## src/rtl/wishbone_if.sv

```systemverilog
// Wishbone classic bus as seen by the instruction fetch path (read-only master).
// The master holds cyc/stb/adr stable until the slave returns ack with dat_r valid in that cycle.
interface wishbone_if;
  logic        cyc;
  logic        stb;
  logic        we;
  logic [3:0]  sel;
  logic [31:0] adr;
  logic [31:0] dat_r;
  logic        ack;

  modport master (
    output cyc, stb, we, sel, adr,
    input  dat_r, ack
  );

  modport slave (
    input  cyc, stb, we, sel, adr,
    output dat_r, ack
  );
endinterface

```

## src/rtl/instruction_prefetch_unit.sv

```systemverilog
// Instruction prefetch queue: a Wishbone fetch master fills a DEPTH-entry FIFO of {pc, instr}
// pairs ahead of decode. Branch redirects flush the queue and discard any in-flight response.
module instruction_prefetch_unit #(
  parameter int unsigned DEPTH     = 4,
  parameter logic [31:0] RESET_PC  = 32'h0000_0000,
  parameter logic [31:0] NOP_INSTR = 32'h0000_0013
) (
  input  logic        clk,
  input  logic        reset,
  input  logic        i_branch_enable,
  input  logic [31:0] i_branch_address,
  input  logic        i_stall,
  wishbone_if.master  wishbone_bus,
  output logic [31:0] o_instruction,
  output logic [31:0] o_pc,
  output logic        o_instruction_valid,
  output logic [1:0]  o_dbg_state
);

  typedef enum logic [1:0] {
    ST_IDLE    = 2'd0,
    ST_REQ     = 2'd1,
    ST_DISCARD = 2'd2
  } state_e;

  localparam int unsigned PW = $clog2(DEPTH);
  localparam int unsigned CW = PW + 1;
  localparam logic [CW-1:0] DEPTH_C = CW'(DEPTH);

  state_e        state_q, state_d;
  logic [CW-1:0] count_q, count_d;
  logic [PW-1:0] rd_ptr_q, rd_ptr_d;
  logic [PW-1:0] wr_ptr_q, wr_ptr_d;
  logic [31:0]   fetch_pc_q, fetch_pc_d;
  logic          cyc_q, cyc_d;
  logic [31:0]   adr_q, adr_d;

  logic [31:0]   pc_mem_q  [DEPTH];
  logic [31:0]   ins_mem_q [DEPTH];

  logic          bus_ack;
  logic          push;
  logic          pop;
  logic [31:0]   branch_target;
  logic          unused_branch_low;

  // Redirect targets are word aligned; the low address bits carry no information.
  assign branch_target     = {i_branch_address[31:2], 2'b00};
  assign unused_branch_low = ^i_branch_address[1:0];

  assign bus_ack = wishbone_bus.ack && cyc_q;

  assign wishbone_bus.cyc = cyc_q;
  assign wishbone_bus.stb = cyc_q;
  assign wishbone_bus.we  = 1'b0;
  assign wishbone_bus.sel = 4'hF;
  assign wishbone_bus.adr = adr_q;

  assign o_instruction_valid = (count_q != '0);
  assign o_instruction       = o_instruction_valid ? ins_mem_q[rd_ptr_q] : NOP_INSTR;
  assign o_pc                = o_instruction_valid ? pc_mem_q[rd_ptr_q]  : RESET_PC;
  assign o_dbg_state         = state_q;

  // A redirect suppresses the pop so the stale head is never consumed.
  assign pop = o_instruction_valid && !i_stall && !i_branch_enable;

  always_comb begin
    state_d    = state_q;
    fetch_pc_d = fetch_pc_q;
    cyc_d      = cyc_q;
    adr_d      = adr_q;
    push       = 1'b0;

    case (state_q)
      ST_IDLE: begin
        // Issue uses the registered count: a pop this cycle frees space only for the next one.
        if (!i_branch_enable && (count_q < DEPTH_C)) begin
          state_d = ST_REQ;
          cyc_d   = 1'b1;
          adr_d   = fetch_pc_q;
        end
      end
      ST_REQ: begin
        if (bus_ack) begin
          cyc_d   = 1'b0;
          state_d = ST_IDLE;
          if (!i_branch_enable) begin
            push       = 1'b1;
            fetch_pc_d = fetch_pc_q + 32'd4;
          end
        end else if (i_branch_enable) begin
          state_d = ST_DISCARD;
        end
      end
      ST_DISCARD: begin
        if (bus_ack) begin
          cyc_d   = 1'b0;
          state_d = ST_IDLE;
        end
      end
      default: begin
        state_d = ST_IDLE;
        cyc_d   = 1'b0;
      end
    endcase

    if (i_branch_enable) begin
      fetch_pc_d = branch_target;
    end
  end

  always_comb begin
    count_d  = count_q;
    rd_ptr_d = rd_ptr_q;
    wr_ptr_d = wr_ptr_q;
    if (i_branch_enable) begin
      count_d  = '0;
      rd_ptr_d = '0;
      wr_ptr_d = '0;
    end else begin
      if (push) begin
        wr_ptr_d = wr_ptr_q + PW'(1);
      end
      if (pop) begin
        rd_ptr_d = rd_ptr_q + PW'(1);
      end
      case ({push, pop})
        2'b10:   count_d = count_q + CW'(1);
        2'b01:   count_d = count_q - CW'(1);
        default: count_d = count_q;
      endcase
    end
  end

  always_ff @(posedge clk or negedge reset) begin
    if (!reset) begin
      state_q    <= ST_IDLE;
      count_q    <= '0;
      rd_ptr_q   <= '0;
      wr_ptr_q   <= '0;
      fetch_pc_q <= RESET_PC;
      cyc_q      <= 1'b0;
      adr_q      <= '0;
    end else begin
      state_q    <= state_d;
      count_q    <= count_d;
      rd_ptr_q   <= rd_ptr_d;
      wr_ptr_q   <= wr_ptr_d;
      fetch_pc_q <= fetch_pc_d;
      cyc_q      <= cyc_d;
      adr_q      <= adr_d;
    end
  end

  // Queue storage needs no reset: count gates every read of it.
  always_ff @(posedge clk) begin
    if (push) begin
      pc_mem_q[wr_ptr_q]  <= fetch_pc_q;
      ins_mem_q[wr_ptr_q] <= wishbone_bus.dat_r;
    end
  end

endmodule

```

## src/flat_wrapper.sv

```systemverilog
// flat-port wrapper written by rule: the top's interface ports become plain ports
module instruction_prefetch_unit_flat 
#(
  parameter int unsigned DEPTH     = 4,
  parameter logic [31:0] RESET_PC  = 32'h0000_0000,
  parameter logic [31:0] NOP_INSTR = 32'h0000_0013
)
  (clk, reset, i_branch_enable, i_branch_address, i_stall, o_instruction, o_pc, o_instruction_valid, o_dbg_state, wishbone_bus_cyc, wishbone_bus_stb, wishbone_bus_we, wishbone_bus_sel, wishbone_bus_adr, wishbone_bus_dat_r, wishbone_bus_ack);
  wishbone_if wishbone_bus_i ();
  input  logic clk;
  input  logic reset;
  input  logic i_branch_enable;
  input  logic [31:0] i_branch_address;
  input  logic i_stall;
  output logic [31:0] o_instruction;
  output logic [31:0] o_pc;
  output logic o_instruction_valid;
  output logic [1:0] o_dbg_state;
  output wire logic [$bits(wishbone_bus_i.cyc)-1:0] wishbone_bus_cyc;
  output wire logic [$bits(wishbone_bus_i.stb)-1:0] wishbone_bus_stb;
  output wire logic [$bits(wishbone_bus_i.we)-1:0] wishbone_bus_we;
  output wire logic [$bits(wishbone_bus_i.sel)-1:0] wishbone_bus_sel;
  output wire logic [$bits(wishbone_bus_i.adr)-1:0] wishbone_bus_adr;
  input wire logic [$bits(wishbone_bus_i.dat_r)-1:0] wishbone_bus_dat_r;
  input wire logic [$bits(wishbone_bus_i.ack)-1:0] wishbone_bus_ack;
  assign wishbone_bus_cyc = wishbone_bus_i.cyc;
  assign wishbone_bus_stb = wishbone_bus_i.stb;
  assign wishbone_bus_we = wishbone_bus_i.we;
  assign wishbone_bus_sel = wishbone_bus_i.sel;
  assign wishbone_bus_adr = wishbone_bus_i.adr;
  assign wishbone_bus_i.dat_r = wishbone_bus_dat_r;
  assign wishbone_bus_i.ack = wishbone_bus_ack;
  instruction_prefetch_unit #(.DEPTH(DEPTH), .RESET_PC(RESET_PC), .NOP_INSTR(NOP_INSTR)) u_core (.clk(clk), .reset(reset), .i_branch_enable(i_branch_enable), .i_branch_address(i_branch_address), .i_stall(i_stall), .wishbone_bus(wishbone_bus_i), .o_instruction(o_instruction), .o_pc(o_pc), .o_instruction_valid(o_instruction_valid), .o_dbg_state(o_dbg_state));
endmodule
```

## config.mk

```make
export PLATFORM = ihp-sg13g2
export DESIGN_NAME = instruction_prefetch_unit_flat
export DESIGN_NICKNAME = d
export VERILOG_FILES = /design/src/rtl/wishbone_if.sv /design/src/rtl/instruction_prefetch_unit.sv /design/src/flat_wrapper.sv
export SDC_FILE = /design/constraint.sdc
export NUM_CORES = 1
export LEC_CHECK = 0
export BUFFER_PORTS_ARGS = -buffer_cell sg13g2_buf_2
export CAP_MARGIN = 0
export CORE_ASPECT_RATIO = 0.6
export CORE_UTILIZATION = 55
export CTS_CLUSTER_SIZE = 7
export DETAILED_ROUTE_END_ITERATION = 12
export GPL_TIMING_DRIVEN = 0
export PLACE_DENSITY = 0.85
export SYNTH_ARGS = -nofsm -noshare
export SYNTH_HDL_FRONTEND = slang
export SYNTH_SLANG_ARGS = --single-unit
```

## constraint.sdc

```tcl
create_clock -name clk -period 1.4 [get_ports clk]
set_input_delay 0.14 -clock clk [delete_from_list [all_inputs] [get_ports clk]]
set_output_delay 0.14 -clock clk [all_outputs]
set_load 0.005 [all_outputs]
```

==> results of run 1 <==
report_power, final:
part / total (mW) / internal (mW) / switching [mW]
Clock: 8.75 / 5.92 / 2.83
Sequential: 15.9 / 15.1 / 0.756
Combinational: 4.52 / 2.86 / 1.66
Total: 29.2 / 23.9 / 5.25
final cells by class:
cell class                 count  area (sq um)  area share
clock inverter                 1          10.9    0.000312
inverter                       6          38.1     0.00109
sequential                   318         15600       0.446
multi-input combinational    608         10100       0.289
buffer                        99          1330      0.0380
timing repair buffer         292          3410      0.0977
tie                          257          1870      0.0534
clock buffer                  57          2590      0.0740
per-layer routing:
| layer | wire length (microns) | share of wire | GRT usage | vias to the layer above |
|---|---|---|---|---|
| Metal1 | - | - | - | 4962 |
| Metal2 | 28100 | 0.51 | 0.248 | 4438 |
| Metal3 | 25900 | 0.47 | 0.186 | 199 |
| Metal4 | 1220 | 0.022 | 0.000856 | 2 |
| Metal5 | 3 | 0.000054 | 0 | - |
flip-flops by register name (all words and copies together) (netlist names):
name                     cells
u_core.ins_mem_q           128
u_core.pc_mem_q            120
u_core.fetch_pc_q           30
u_core.wishbone_bus.adr     30
u_core.count_q               3
u_core.o_dbg_state           2
u_core.rd_ptr_q              2
u_core.wr_ptr_q              2
u_core.wishbone_bus.cyc      1
metrics by stage:
| step | power [mW] | setup slack, ns | cell area [sq um] | setup TNS, ns | utilization |
|---|---|---|---|---|---|
| floorplan | 18.5 | 0.156 | 28700 | 0 | - |
| global placement | 19.7 | -0.0611 | 30200 | -2.37 | 0.637 |
| detailed placement | 20.0 | -0.645 | 30800 | -128.20 | 0.650 |
| CTS | 29.0 | 0.000565 | 34400 | 0 | 0.727 |
| global route | 30.0 | -0.0595 | 34900 | -0.804 | 0.738 |
| finish | 29.2 | 0.00954 | 34900 | 0 | 0.738 |
critical path, cell delays in order (launching register included):
cell and delay [ns]:
sg13g2_dfrbpq_2 0.19, sg13g2_buf_8 0.08, sg13g2_nor2b_2 0.13, sg13g2_buf_2 0.11, sg13g2_and3_1 0.15, sg13g2_buf_8 0.09
sg13g2_buf_8 0.08, sg13g2_nand4_1 0.18, sg13g2_xor2_1 0.15, sg13g2_o21ai_1 0.09
worst paths after layout:
path / from / cells past startpoint / endpoint / slack, ns
setup / recovery: u_core.o_dbg_state[0] / 9 / u_core.fetch_pc_q[21] / 0.01
min in group asynchronous: reset / 2 / u_core.fetch_pc_q[31] / 0.30
setup reg to reg: u_core.o_dbg_state[0] / 9 / u_core.fetch_pc_q[21] / 0.01
hold / removal: i_branch_address[11] / 3 / u_core.fetch_pc_q[11] / 0.03
max in group asynchronous: reset / 4 / u_core.wishbone_bus.adr[19] / 0.47
hold reg to reg: u_core.pc_mem_q[3][23] / 2 / u_core.pc_mem_q[3][23] / 0.29
cell usage in the layout (no fill, tap or decap), types with 5 or more instances in the layout:
cell | netlist | final
sg13g2_buf_2 | 19 | 179
sg13g2_nand4_1 | 13 | 13
sg13g2_and2_1 | 65 | 62
sg13g2_buf_16 | 0 | 66
sg13g2_buf_1 | 55 | 98
sg13g2_a21oi_1 | 7 | 7
sg13g2_dfrbpq_2 | 0 | 10
sg13g2_o21ai_1 | 38 | 38
sg13g2_nor4_2 | 3 | 8
sg13g2_xor2_1 | 14 | 14
sg13g2_tielo | 1 | 5
sg13g2_nand3_1 | 13 | 13
sg13g2_xnor2_1 | 20 | 20
sg13g2_buf_8 | 5 | 52
sg13g2_mux2_1 | 274 | 274
sg13g2_nand2_1 | 46 | 45
sg13g2_mux4_1 | 62 | 62
sg13g2_dfrbpq_1 | 318 | 308
sg13g2_nor2_1 | 14 | 13
sg13g2_buf_4 | 34 | 53
sg13g2_tiehi | 1 | 252
sg13g2_inv_1 | 6 | 5
logic make-up after synthesis:
family,after synthesis,share of synthesized area
mux,336,0.273
flops,318,0.580
simple gates,192,0.0664
buf+inv,119,0.0453
compound gates,46,0.0156
xor+xnor,34,0.0184
other cells,2,0.000541
timing repair:
item / in CTS / in global routing
pin swaps: 12 / 19
setup endpoints to repair: 330 / 260
setup buffers: 20 / 26
resized for setup: 183 / 57
==> insert_results.sql, run 1 <==
INSERT INTO impl_metrics (metric_group, metric, value, unit) VALUES
('place', 'place_hpwl', '41000', 'microns'),
('yosys', 'synthMostInstantiatedCell', 'sg13g2_dfrbpq_1', ''),
('yosys', 'synth_ff_type', 'sg13g2_dfrbpq_1', ''),
('yosys', 'synth_sequential_area_ratio', '0.580', ''),
('sta', 'report.final.hold_viol_count', '0', ''),
('route', 'detailedRoute.firstIterationViolations', '397', ''),
('job', 'cap_violations', '0', ''),
('sta', 'timing.fmax', '0.719', 'GHz'),
('clocking', 'clkSinkCount', '318', ''),
('route', 'wl_per_cell', '33.7', 'microns'),
('route', 'detail-route-antenna-nets', '0', ''),
('yosys', 'flip_flop_and_latch_count_after_synthesis', '318', ''),
('sta', 'layout_worst_path_cycle_share', '0.993', ''),
('pwr', 'peakVddDrop', '9280', 'uV'),
('clocking', 'cts_tree', 'built', ''),
('grt', 'grtUsageTotal', '0.107', ''),
('critical_path', 'launching_element_type_of_the_critical_path', 'flip-flop', ''),
('critical_path', 'required', '1.54', 'ns'),
('route', 'route.final.wire_length', '55300', 'microns'),
('final_layout', 'fin_nets', '1706', ''),
('place', 'buffer_ports.inserted', '162', ''),
('route', 'vias_per_cell', '5.86', ''),
('sta', 'drv_fanout', '0', ''),
('sta', 'finalSetupViolations', '0', ''),
('floorplan', 'well_tap_count', '0', ''),
('outcome', 'run_status', 'complete, no violations', ''),
('grt', 'wire_length_of_the_first_global_routing_pass', '81200', 'microns'),
('sta', 'report.final.slew_viol_count', '0', ''),
('place', 'finalWeightedCongestion', '0.503', ''),
('final_layout', 'drive_gt1_frac', '0.231', ''),
('clocking', 'ctsHtreeMaxLevel', '3', ''),
('critical_path', 'critical_path_sink_type', 'flip-flop', ''),
('pwr', 'power.leakage', '1100', 'nW'),
('clocking', 'postCtsHoldBufs', '0', ''),
('clocking', 'max-clock-path-buffers', '3', ''),
('clocking', 'clock-root-buffer', 'sg13g2_buf_16', ''),
('critical_path', 'worst_ep_arrival_time', '1.53', 'ns'),
('place', 'placed_cells_incl_taps', '1549', ''),
('grt', 'largest_net_degree_at_the_start_of_global_routing', '9', ''),
('yosys', 'yosysUniqueCellTypes', '33', ''),
('critical_path', 'criticalPathCategory', 'reg2reg', ''),
('final_layout', 'antenna_cells_inserted', '0', ''),
('grt', 'number_of_antenna_violations_at_the_first_check_in_global_routing', '0', ''),
('yosys', 'synth.cell_area', '0.0268', 'sq mm'),
('sta', 'period_minus_slack', '1.39', 'ns'),
('final_layout', 'layout.filler_cells', '1799', ''),
('final_layout', 'syn_to_final_growth', '30.2', '%'),
('route', 'number_of_remaining_drc_errors', '0', ''),
('route', 'routed-via-count', '9601', ''),
('floorplan', 'die_area', '0.0660', 'sq mm'),
('yosys', 'warnings_from_yosys', '1', ''),
('route', 'drtPass1Iterations', '5', ''),
('clocking', 'insertion_delay', '0.27', 'ns'),
('clocking', 'clk_transition_reported_paths', '0.02', 'ns'),
('sta', 'unrepaired_setup_endpoints_after_global_routing', 'yes', ''),
('floorplan', 'die_w', '320', 'microns'),
('final_layout', 'number_of_non_filler_instances_in_the_completed_layout', '1638', ''),
('floorplan', 'core', '0.0473', 'sq mm'),
('floorplan', 'start_util', '0.567', ''),
('yosys', 'yosysTopAreaCellShare', '0.580', ''),
('yosys', 'avgSynthCellArea', '25.6', 'sq um'),
('yosys', 'netlist_top_cells_area', 'sg13g2_dfrbpq_1 (58%), sg13g2_mux2_1 (19%), sg13g2_mux4_1 (8.8%)', ''),
('floorplan', 'floorplan.rows', '44', ''),
('sta', 'fin_worst_skew', '0.00526', 'ns'),
('sta', 'relSlewSlack', '0.887', ''),
('sta', 'fin_hold_ws', '0.0312', 'ns'),
('grt', 'grt-ovfl-total', '0', ''),
('sta', 'worst-slew-pin-transition', '0.283', 'ns'),
('grt', 'via_count_of_the_first_global_routing_pass', '10427', ''),
('critical_path', 'worst-path-max-fanout', '8', ''),
('floorplan', 'height_of_the_chip', '206', 'microns'),
('floorplan', 'io_pins', '175', ''),
('hold_path', 'hold_path.class', 'in2reg', ''),
('pwr', 'power_density', '835', 'mW/mm^2'),
('yosys', 'synth_top_cells_by_count', 'sg13g2_dfrbpq_1 (318), sg13g2_mux2_1 (274), sg13g2_and2_1 (65)', ''),
('yosys', 'synth_cells', '1047', ''),
('yosys', 'synth_largest_area_cell', 'sg13g2_dfrbpq_1', ''),
('clocking', 'cts_inserted_buffers', '55', '');
(Power assumes the default switching activity.)
==> inputs of run 2 (changes only) <==
- BUFFER_PORTS_ARGS: -buffer_cell sg13g2_buf_2 -> -buffer_cell sg13g2_buf_4
- RECOVER_POWER: unset -> 25
==> insert_results.sql, run 2 (synthesis gave the netlist of run 1 again) <==
INSERT INTO impl_metrics (metric_group, metric, value, unit) VALUES
('final_layout', 'layout.filler_cells', '1652', ''),
('sta', 'finalSetupTns', '-0.0216', 'ns'),
('critical_path', 'worst_r2r_startpoint', 'u_core.fetch_pc_q[9]', ''),
('route', 'number_of_remaining_drc_errors', '0', ''),
('grt', 'largest_net_degree_at_the_start_of_global_routing', '9', ''),
('sta', 'fin_worst_skew', '0.00730', 'ns'),
('grt', 'number_of_antenna_violations_at_the_first_check_in_global_routing', '0', ''),
('route', 'routed-wl-metal3', '26300', 'microns'),
('hold_path', 'holdCritStartpoint', 'i_branch_address[3]', ''),
('final_layout', 'syn_to_final_growth', '35.0', '%'),
('sta', 'report.final.hold_viol_count', '0', ''),
('outcome', 'failed_checks', 'negative setup slack', ''),
('hold_path', 'holdPathStages', '3', ''),
('sta', 'unrepaired_setup_endpoints_after_global_routing', 'yes', ''),
('sta', 'report.final.slew_viol_count', '0', ''),
('clocking', 'cts_tree', 'built', ''),
('sta', 'layout_worst_path_cycle_share', '1.02', ''),
('route', 'drtPass1Iterations', '4', ''),
('place', 'post_dp_cell_area', '0.0317', 'sq mm'),
('pwr', 'share_seq_of_total_power', '0.539', ''),
('pwr', 'peakVddDrop', '10400', 'uV'),
('clocking', 'clock-root-buffer', 'sg13g2_buf_16', ''),
('final_layout', 'number_of_non_filler_instances_in_the_completed_layout', '1653', ''),
('critical_path', 'reg2regPathDepth', '8', ''),
('hold_path', 'hold_path.class', 'in2reg', ''),
('route', 'wl_per_cell', '33.3', 'microns'),
('outcome', 'run_status', 'finished, violations left', ''),
('critical_path', 'crit_chain', 'buf_16 -> nand4_1 -> buf_4 -> or4_1 -> buf_8 -> nor4_2 -> xor2_1 -> mux2_1', ''),
('job', 'cap_violations', '0', ''),
('floorplan', 'io_pins', '175', ''),
('final_layout', 'register_cell_area_after_layout', '0.0156', 'sq mm'),
('clocking', 'clkSinkCount', '318', ''),
('clocking', 'cts_inserted_buffers', '55', ''),
('critical_path', 'regToRegSetupSlack', '-0.02', 'ns'),
('final_layout', 'most_common_library_cell_in_the_layout_ignoring_fill_and_taps', 'sg13g2_dfrbpq_1', ''),
('route', 'detail_route.wirelength.metal2', '27600', 'microns'),
('final_layout', 'drive_gt1_frac', '0.210', ''),
('pwr', 'swShare', '0.178', ''),
('pwr', 'clock_power_share', '0.297', ''),
('pwr', 'power.leakage', '1060', 'nW'),
('final_layout', 'layout_common_cells', 'sg13g2_dfrbpq_1 (309), sg13g2_mux2_1 (274), sg13g2_tiehi (252), sg13g2_buf_4 (171), sg13g2_buf_1 (114)', ''),
('place', 'post-place-ws', '-0.609', 'ns'),
('floorplan', 'core', '0.0473', 'sq mm'),
('final_layout', 'largest_register_ffs', '128', ''),
('pwr', 'intPower', '24.2', 'mW'),
('route', 'detailedRoute.firstIterationViolations', '432', ''),
('place', 'place_hpwl', '41000', 'microns'),
('critical_path', 'startpoint', 'u_core.fetch_pc_q[9]', ''),
('pwr', 'net-switching-power', '5.25', 'mW'),
('sta', 'relSlewSlack', '0.884', ''),
('sta', 'timing.fmax', '0.703', 'GHz'),
('clocking', 'max-clock-path-buffers', '3', ''),
('final_layout', 'fin_area', '0.0362', 'sq mm'),
('floorplan', 'start_util', '0.567', ''),
('grt', 'grt-ovfl-total', '0', ''),
('critical_path', 'worst_ep_arrival_time', '1.57', 'ns'),
('grt', 'grtUsageTotal', '0.107', ''),
('place', 'buffer_ports.inserted', '162', ''),
('sta', 'worst-slew-pin-transition', '0.292', 'ns'),
('critical_path', 'launching_element_type_of_the_critical_path', 'flip-flop', ''),
('place', 'finalWeightedCongestion', '0.503', ''),
('sta', 'drv_fanout', '0', ''),
('pwr', 'power_density', '813', 'mW/mm^2'),
('final_layout', 'fin_nets', '1721', ''),
('floorplan', 'floorplan.rows', '44', ''),
('grt', 'wire_length_of_the_first_global_routing_pass', '81100', 'microns'),
('sta', 'finalSetupViolations', '1', ''),
('final_layout', 'top_register', 'u_core.ins_mem_q', ''),
('final_layout', 'antenna_cells_inserted', '0', ''),
('clocking', 'ctsHtreeMaxLevel', '3', ''),
('critical_path', 'worst-path-max-fanout', '8', ''),
('critical_path', 'required', '1.55', 'ns'),
('place', 'placed_cells_incl_taps', '1549', ''),
('critical_path', 'criticalPathCategory', 'reg2reg', ''),
('floorplan', 'die_area', '0.0660', 'sq mm'),
('critical_path', 'endpoint_of_the_worst_slack_reg_to_reg_timing_path', 'u_core.fetch_pc_q[29]', ''),
('final_layout', 'biggestRegsByFlops', 'u_core.ins_mem_q x128, u_core.pc_mem_q x120', ''),
('route', 'detailroute.wirelength.metal4', '1070', 'microns'),
('hold_path', 'destination_of_the_worst_hold_path', 'u_core.fetch_pc_q[3]', ''),
('final_layout', 'multi_input_comb_area', '0.0101', 'sq mm'),
('floorplan', 'height_of_the_chip', '206', 'microns'),
('route', 'routed-via-count', '9685', ''),
('sta', 'worst_slack', '-0.0216', 'ns'),
('sta', 'period_minus_slack', '1.42', 'ns'),
('floorplan', 'die_w', '320', 'microns'),
('critical_path', 'critical_path_sink_type', 'flip-flop', ''),
('route', 'vias_per_cell', '5.86', ''),
('grt', 'via_count_of_the_first_global_routing_pass', '10619', ''),
('route', 'detail-route-antenna-nets', '0', ''),
('critical_path', 'cpPeakStageDelay', '0.23', 'ns'),
('clocking', 'insertion_delay', '0.27', 'ns'),
('route', 'route.final.wire_length', '55100', 'microns'),
('floorplan', 'well_tap_count', '0', ''),
('critical_path', 'timing.critical_path.slowest_stage_cell', 'sg13g2_or4_1', ''),
('pwr', 'power.share.combinational', '0.164', ''),
('clocking', 'clk_transition_reported_paths', '0.02', 'ns');
-- run 2: stage by stage --
step | power [mW] | utilization | hold slack, ns
2_1_floorplan | 18.5 | - | 0.237
3_3_place_gp | 20.1 | 0.656 | 0.272
3_5_place_dp | 20.4 | 0.669 | 0.280
4_1_cts | 29.4 | 0.751 | 0.00428
5_1_grt | 30.3 | 0.765 | 0.00430
6_report | 29.5 | 0.765 | 0.0361
-- run 2: final cells by class --
cell class	count	share of cell area
inverter	6	0.00105
multi-input combinational	608	0.278
sequential	318	0.431
timing repair buffer	306	0.128
clock inverter	1	0.000301
clock buffer	57	0.0714
tie	257	0.0515
buffer	100	0.0391
-- run 2: worst max-delay path by stage --
stage	to	slack, ns	cells after the start
3_5_place_dp	u_core.pc_mem_q[1][7]	-0.61	10
6_report	u_core.fetch_pc_q[29]	-0.02	8
3_3_place_gp	o_instruction[26]	-0.06	5
5_1_grt	u_core.fetch_pc_q[29]	-0.08	8
4_1_cts	u_core.pc_mem_q[1][30]	-0.005	11
2_1_floorplan	u_core.fetch_pc_q[31]	0.16	8
-- run 2: repair_timing --
action,4_1_cts,5_1_grt
hold buffers,1,0
pin swaps,13,23
hold endpoints to repair,1,0
setup buffers,22,36
setup endpoints to repair,325,255
gates resized for setup,204,49
cloned,0,0
-- run 2: power by group through the flow --
stage          Clock [mW]  Combinational, mW  Sequential (mW)
2_1_floorplan           0               2.82             15.7
6_report             8.76               4.83             15.9
5_1_grt              9.10               5.16             16.0
3_5_place_dp            0               4.42             15.9
3_3_place_gp            0               4.23             15.9
4_1_cts              8.76               4.77             15.9
-- run 2: critical path: cells and delay by family (launching register included) --
kind,cells,cell delay [ns]
xor+xnor,1,0.14
simple gates,3,0.53
flops,1,0.21
buf+inv,3,0.30
mux,1,0.12
-- run 2: per-layer routing --
layer | GRT usage | part of all wire
Metal2 | 0.242 | 0.50
Metal3 | 0.189 | 0.48
Metal4 | 0.00105 | 0.019
Metal5 | 0 | 0.00015
==> inputs of run 3 (changes only) <==
- ABC_AREA: unset -> 1
==> insert_results.sql, run 3 <==
INSERT INTO impl_metrics (metric_group, metric, value, unit) VALUES
('sta', 'drv_fanout', '0', ''),
('pwr', 'swShare', '0.299', ''),
('yosys', 'synth_cells', '1711', ''),
('pwr', 'share_seq_of_total_power', '0.420', ''),
('outcome', 'run_status', 'finished, violations left', ''),
('sta', 'report.final.hold_viol_count', '0', ''),
('final_layout', 'antenna_cells_inserted', '0', ''),
('yosys', 'synth_top_cells_by_count', 'sg13g2_o21ai_1 (372), sg13g2_nand2_1 (324), sg13g2_dfrbpq_1 (318)', ''),
('pwr', 'peakVddDrop', '18100', 'uV'),
('sta', 'report.final.slew_viol_count', '0', ''),
('sta', 'worst-slew-pin-transition', '0.347', 'ns'),
('final_layout', 'biggestRegsByFlops', 'u_core.ins_mem_q x128, u_core.pc_mem_q x120', ''),
('floorplan', 'well_tap_count', '0', ''),
('pwr', 'intPower', '27.8', 'mW'),
('route', 'routed-via-count', '19643', ''),
('grt', 'via_count_of_the_first_global_routing_pass', '16774', ''),
('critical_path', 'required', '1.55', 'ns'),
('route', 'vias_per_cell', '7.93', ''),
('pwr', 'net-switching-power', '11.8', 'mW'),
('final_layout', 'utilization', '0.879', ''),
('sta', 'relSlewSlack', '0.861', ''),
('clocking', 'cts_tree', 'built', ''),
('route', 'number_of_remaining_drc_errors', '0', ''),
('grt', 'grt-ovfl-total', '0', ''),
('floorplan', 'floorplan.rows', '45', ''),
('route', 'route.final.wire_length', '127000', 'microns'),
('clocking', 'ctsHtreeMaxLevel', '3', ''),
('yosys', 'avgSynthCellArea', '15.8', 'sq um'),
('hold_path', 'hold_path.class', 'in2reg', ''),
('grt', 'wire_length_of_the_first_global_routing_pass', '139000', 'microns'),
('sta', 'period_minus_slack', '3.05', 'ns'),
('critical_path', 'worst_ep_arrival_time', '3.20', 'ns'),
('pwr', 'power.leakage', '968', 'nW'),
('yosys', 'flip_flop_and_latch_count_after_synthesis', '318', ''),
('yosys', 'warnings_from_yosys', '1', ''),
('yosys', 'synth_ff_type', 'sg13g2_dfrbpq_1', ''),
('critical_path', 'reg2regPathDepth', '19', ''),
('floorplan', 'start_util', '0.556', ''),
('yosys', 'yosysTopAreaCellShare', '0.576', ''),
('grt', 'number_of_antenna_violations_at_the_first_check_in_global_routing', '0', ''),
('floorplan', 'io_pins', '175', ''),
('critical_path', 'criticalPathCategory', 'reg2reg', ''),
('sta', 'worst_slack', '-1.65', 'ns'),
('clocking', 'cts_inserted_buffers', '55', ''),
('yosys', 'synth_sequential_area_ratio', '0.576', ''),
('clocking', 'clk_transition_reported_paths', '0.03', 'ns'),
('clocking', 'clock-root-buffer', 'sg13g2_buf_16', ''),
('sta', 'finalSetupViolations', '350', ''),
('pwr', 'power.share.combinational', '0.343', ''),
('floorplan', 'die_area', '0.0665', 'sq mm'),
('route', 'detail-route-antenna-nets', '0', ''),
('yosys', 'yosysUniqueCellTypes', '24', ''),
('place', 'finalWeightedCongestion', '0.512', ''),
('clocking', 'max-clock-path-buffers', '3', ''),
('place', 'place_hpwl', '54100', 'microns'),
('place', 'post-place-ws', '-1.66', 'ns'),
('final_layout', 'most_common_library_cell_in_the_layout_ignoring_fill_and_taps', 'sg13g2_o21ai_1', ''),
('outcome', 'failed_checks', 'negative setup slack', ''),
('final_layout', 'layout.filler_cells', '904', ''),
('yosys', 'synth_largest_area_cell', 'sg13g2_dfrbpq_1', ''),
('sta', 'timing.fmax', '0.328', 'GHz'),
('grt', 'largest_net_degree_at_the_start_of_global_routing', '9', ''),
('yosys', 'synthMostInstantiatedCell', 'sg13g2_o21ai_1', ''),
('final_layout', 'fin_nets', '2544', ''),
('yosys', 'netlist_top_cells_area', 'sg13g2_dfrbpq_1 (58%), sg13g2_o21ai_1 (12%), sg13g2_nand2_1 (8.7%)', ''),
('sta', 'fin_worst_skew', '0.0146', 'ns'),
('critical_path', 'worst-path-max-fanout', '7', ''),
('critical_path', 'launching_element_type_of_the_critical_path', 'flip-flop', ''),
('clocking', 'insertion_delay', '0.29', 'ns'),
('sta', 'unrepaired_setup_endpoints_after_global_routing', 'yes', ''),
('place', 'buffer_ports.inserted', '162', ''),
('route', 'detailedRoute.firstIterationViolations', '3186', ''),
('hold_path', 'holdPathStages', '3', ''),
('floorplan', 'die_w', '321', 'microns'),
('grt', 'grtUsageTotal', '0.186', ''),
('final_layout', 'drive_gt1_frac', '0.243', ''),
('sta', 'layout_worst_path_cycle_share', '2.18', ''),
('place', 'placed_cells_incl_taps', '2253', ''),
('critical_path', 'critical_path_sink_type', 'flip-flop', ''),
('floorplan', 'core', '0.0487', 'sq mm'),
('final_layout', 'number_of_non_filler_instances_in_the_completed_layout', '2476', ''),
('floorplan', 'height_of_the_chip', '207', 'microns'),
('pwr', 'power_density', '926', 'mW/mm^2'),
('final_layout', 'syn_to_final_growth', '58.0', '%'),
('job', 'cap_violations', '0', ''),
('final_layout', 'largest_register_ffs', '128', ''),
('route', 'drtPass1Iterations', '5', ''),
('final_layout', 'layout_common_cells', 'sg13g2_o21ai_1 (372), sg13g2_dfrbpq_1 (309), sg13g2_nand2_1 (289), sg13g2_tiehi (252), sg13g2_buf_16 (176)', ''),
('route', 'wl_per_cell', '51.2', 'microns'),
('clocking', 'clkSinkCount', '318', ''),
('final_layout', 'top_register', 'u_core.ins_mem_q', ''),
('yosys', 'synth.cell_area', '0.0271', 'sq mm'),
('pwr', 'clock_power_share', '0.238', '');
-- run 3: changes by cell type after synthesis, moves of 32 or more --
cell,before,now
sg13g2_o21ai_1,38,372
sg13g2_nand2_1,46,324
sg13g2_mux2_1,274,0
sg13g2_inv_1,6,139
sg13g2_a21oi_1,7,132
sg13g2_nand2b_1,3,123
sg13g2_nand3_1,13,89
sg13g2_buf_1,55,130
sg13g2_and2_1,65,1
sg13g2_mux4_1,62,0
sg13g2_buf_4,34,2
-- run 3: final cells by class --
cell class,instances,area [sq um],share of cell area
Tie cell,257,1870,0.0436
Clock inverter,1,10.9,0.000255
Buffer,124,3180,0.0743
Sequential cell,318,15600,0.365
Timing Repair Buffer,462,8580,0.201
Multi-Input combinational cell,1114,10100,0.237
Clock buffer,57,2590,0.0605
Inverter,143,824,0.0193
-- run 3: logic make-up (layout without fill, tap and decap cells) --
logic type	Yosys count	count (layout)	synth area share
compound gates	527	527	0.178
xor+xnor	11	11	0.00590
buf+inv	277	787	0.0667
flops	318	318	0.576
other cells	2	257	0.000536
simple gates	576	576	0.173
-- run 3: repair_timing --
| action | CTS | global route |
|---|---|---|
| hold buffers | 0 | 0 |
| setup buffers | 126 | 107 |
| endpoints found under the hold margin | 0 | 0 |
| gates resized for setup | 507 | 353 |
| gates cloned | 0 | 0 |
| pin swaps | 89 | 77 |
| setup endpoints to repair | 344 | 361 |
-- run 3: routing by layer --
| metal | routed length, microns | GRT usage | share of wire |
|---|---|---|---|
| Metal2 | 45900 | 0.438 | 0.36 |
| Metal5 | 4300 | 0.00430 | 0.034 |
| Metal3 | 49700 | 0.279 | 0.39 |
| Metal4 | 26900 | 0.0438 | 0.21 |
-- run 3: final timing paths --
path	from	to	slack [ns]
max in group asynchronous	reset	u_core.wishbone_bus.adr[10]	0.09
min reg2reg	u_core.ins_mem_q[0][8]	u_core.ins_mem_q[0][8]	0.29
max	u_core.fetch_pc_q[5]	u_core.fetch_pc_q[28]	-1.65
min	i_branch_address[31]	u_core.fetch_pc_q[31]	0.07
max reg2reg	u_core.fetch_pc_q[5]	u_core.fetch_pc_q[28]	-1.65
min in group asynchronous	reset	u_core.wishbone_bus.cyc	0.39
-- run 3: power by group through the flow --
stage	Clock, mW	Sequential (mW)	Combinational, mW
6_report	9.41	16.6	13.6
5_1_grt	9.49	16.7	13.9
4_1_cts	8.76	16.2	10.3
3_5_place_dp	0	16.2	7.76
3_3_place_gp	0	16.1	7.11
2_1_floorplan	0	16.0	3.88
-- run 3: metrics by stage --
stage               power [mW]  hold WS, ns  instance area (sq um)  TNS [ns]
detailed placement        24.0        0.279                  32200   -211.04
CTS                       35.2       0.0430                  39100    -31.56
finish                    39.6       0.0679                  42800    -91.91
global placement          23.2        0.275                  31300   -132.41
global route              40.0       0.0504                  42800   -108.81
floorplan                 19.8        0.237                  28900     -8.71
-- run 3: worst max-delay path, stage by stage, from the launching register on --
cell	delay, ns
sg13g2_dfrbpq_1	0.21
sg13g2_inv_4	0.08
sg13g2_nor3_2	0.16
sg13g2_nand4_1	0.13
sg13g2_buf_2	0.13
sg13g2_nor3_2	0.11
sg13g2_nand4_1	0.23
sg13g2_nor3_2	0.16
sg13g2_nand4_1	0.15
sg13g2_buf_2	0.14
sg13g2_nor3_2	0.10
sg13g2_nand3_1	0.20
sg13g2_nor3_2	0.24
sg13g2_nand3_1	0.18
sg13g2_buf_4	0.14
sg13g2_buf_8	0.08
sg13g2_nand2b_2	0.12
sg13g2_a21oi_2	0.11
sg13g2_nand3_1	0.13
sg13g2_nand2_1	0.11
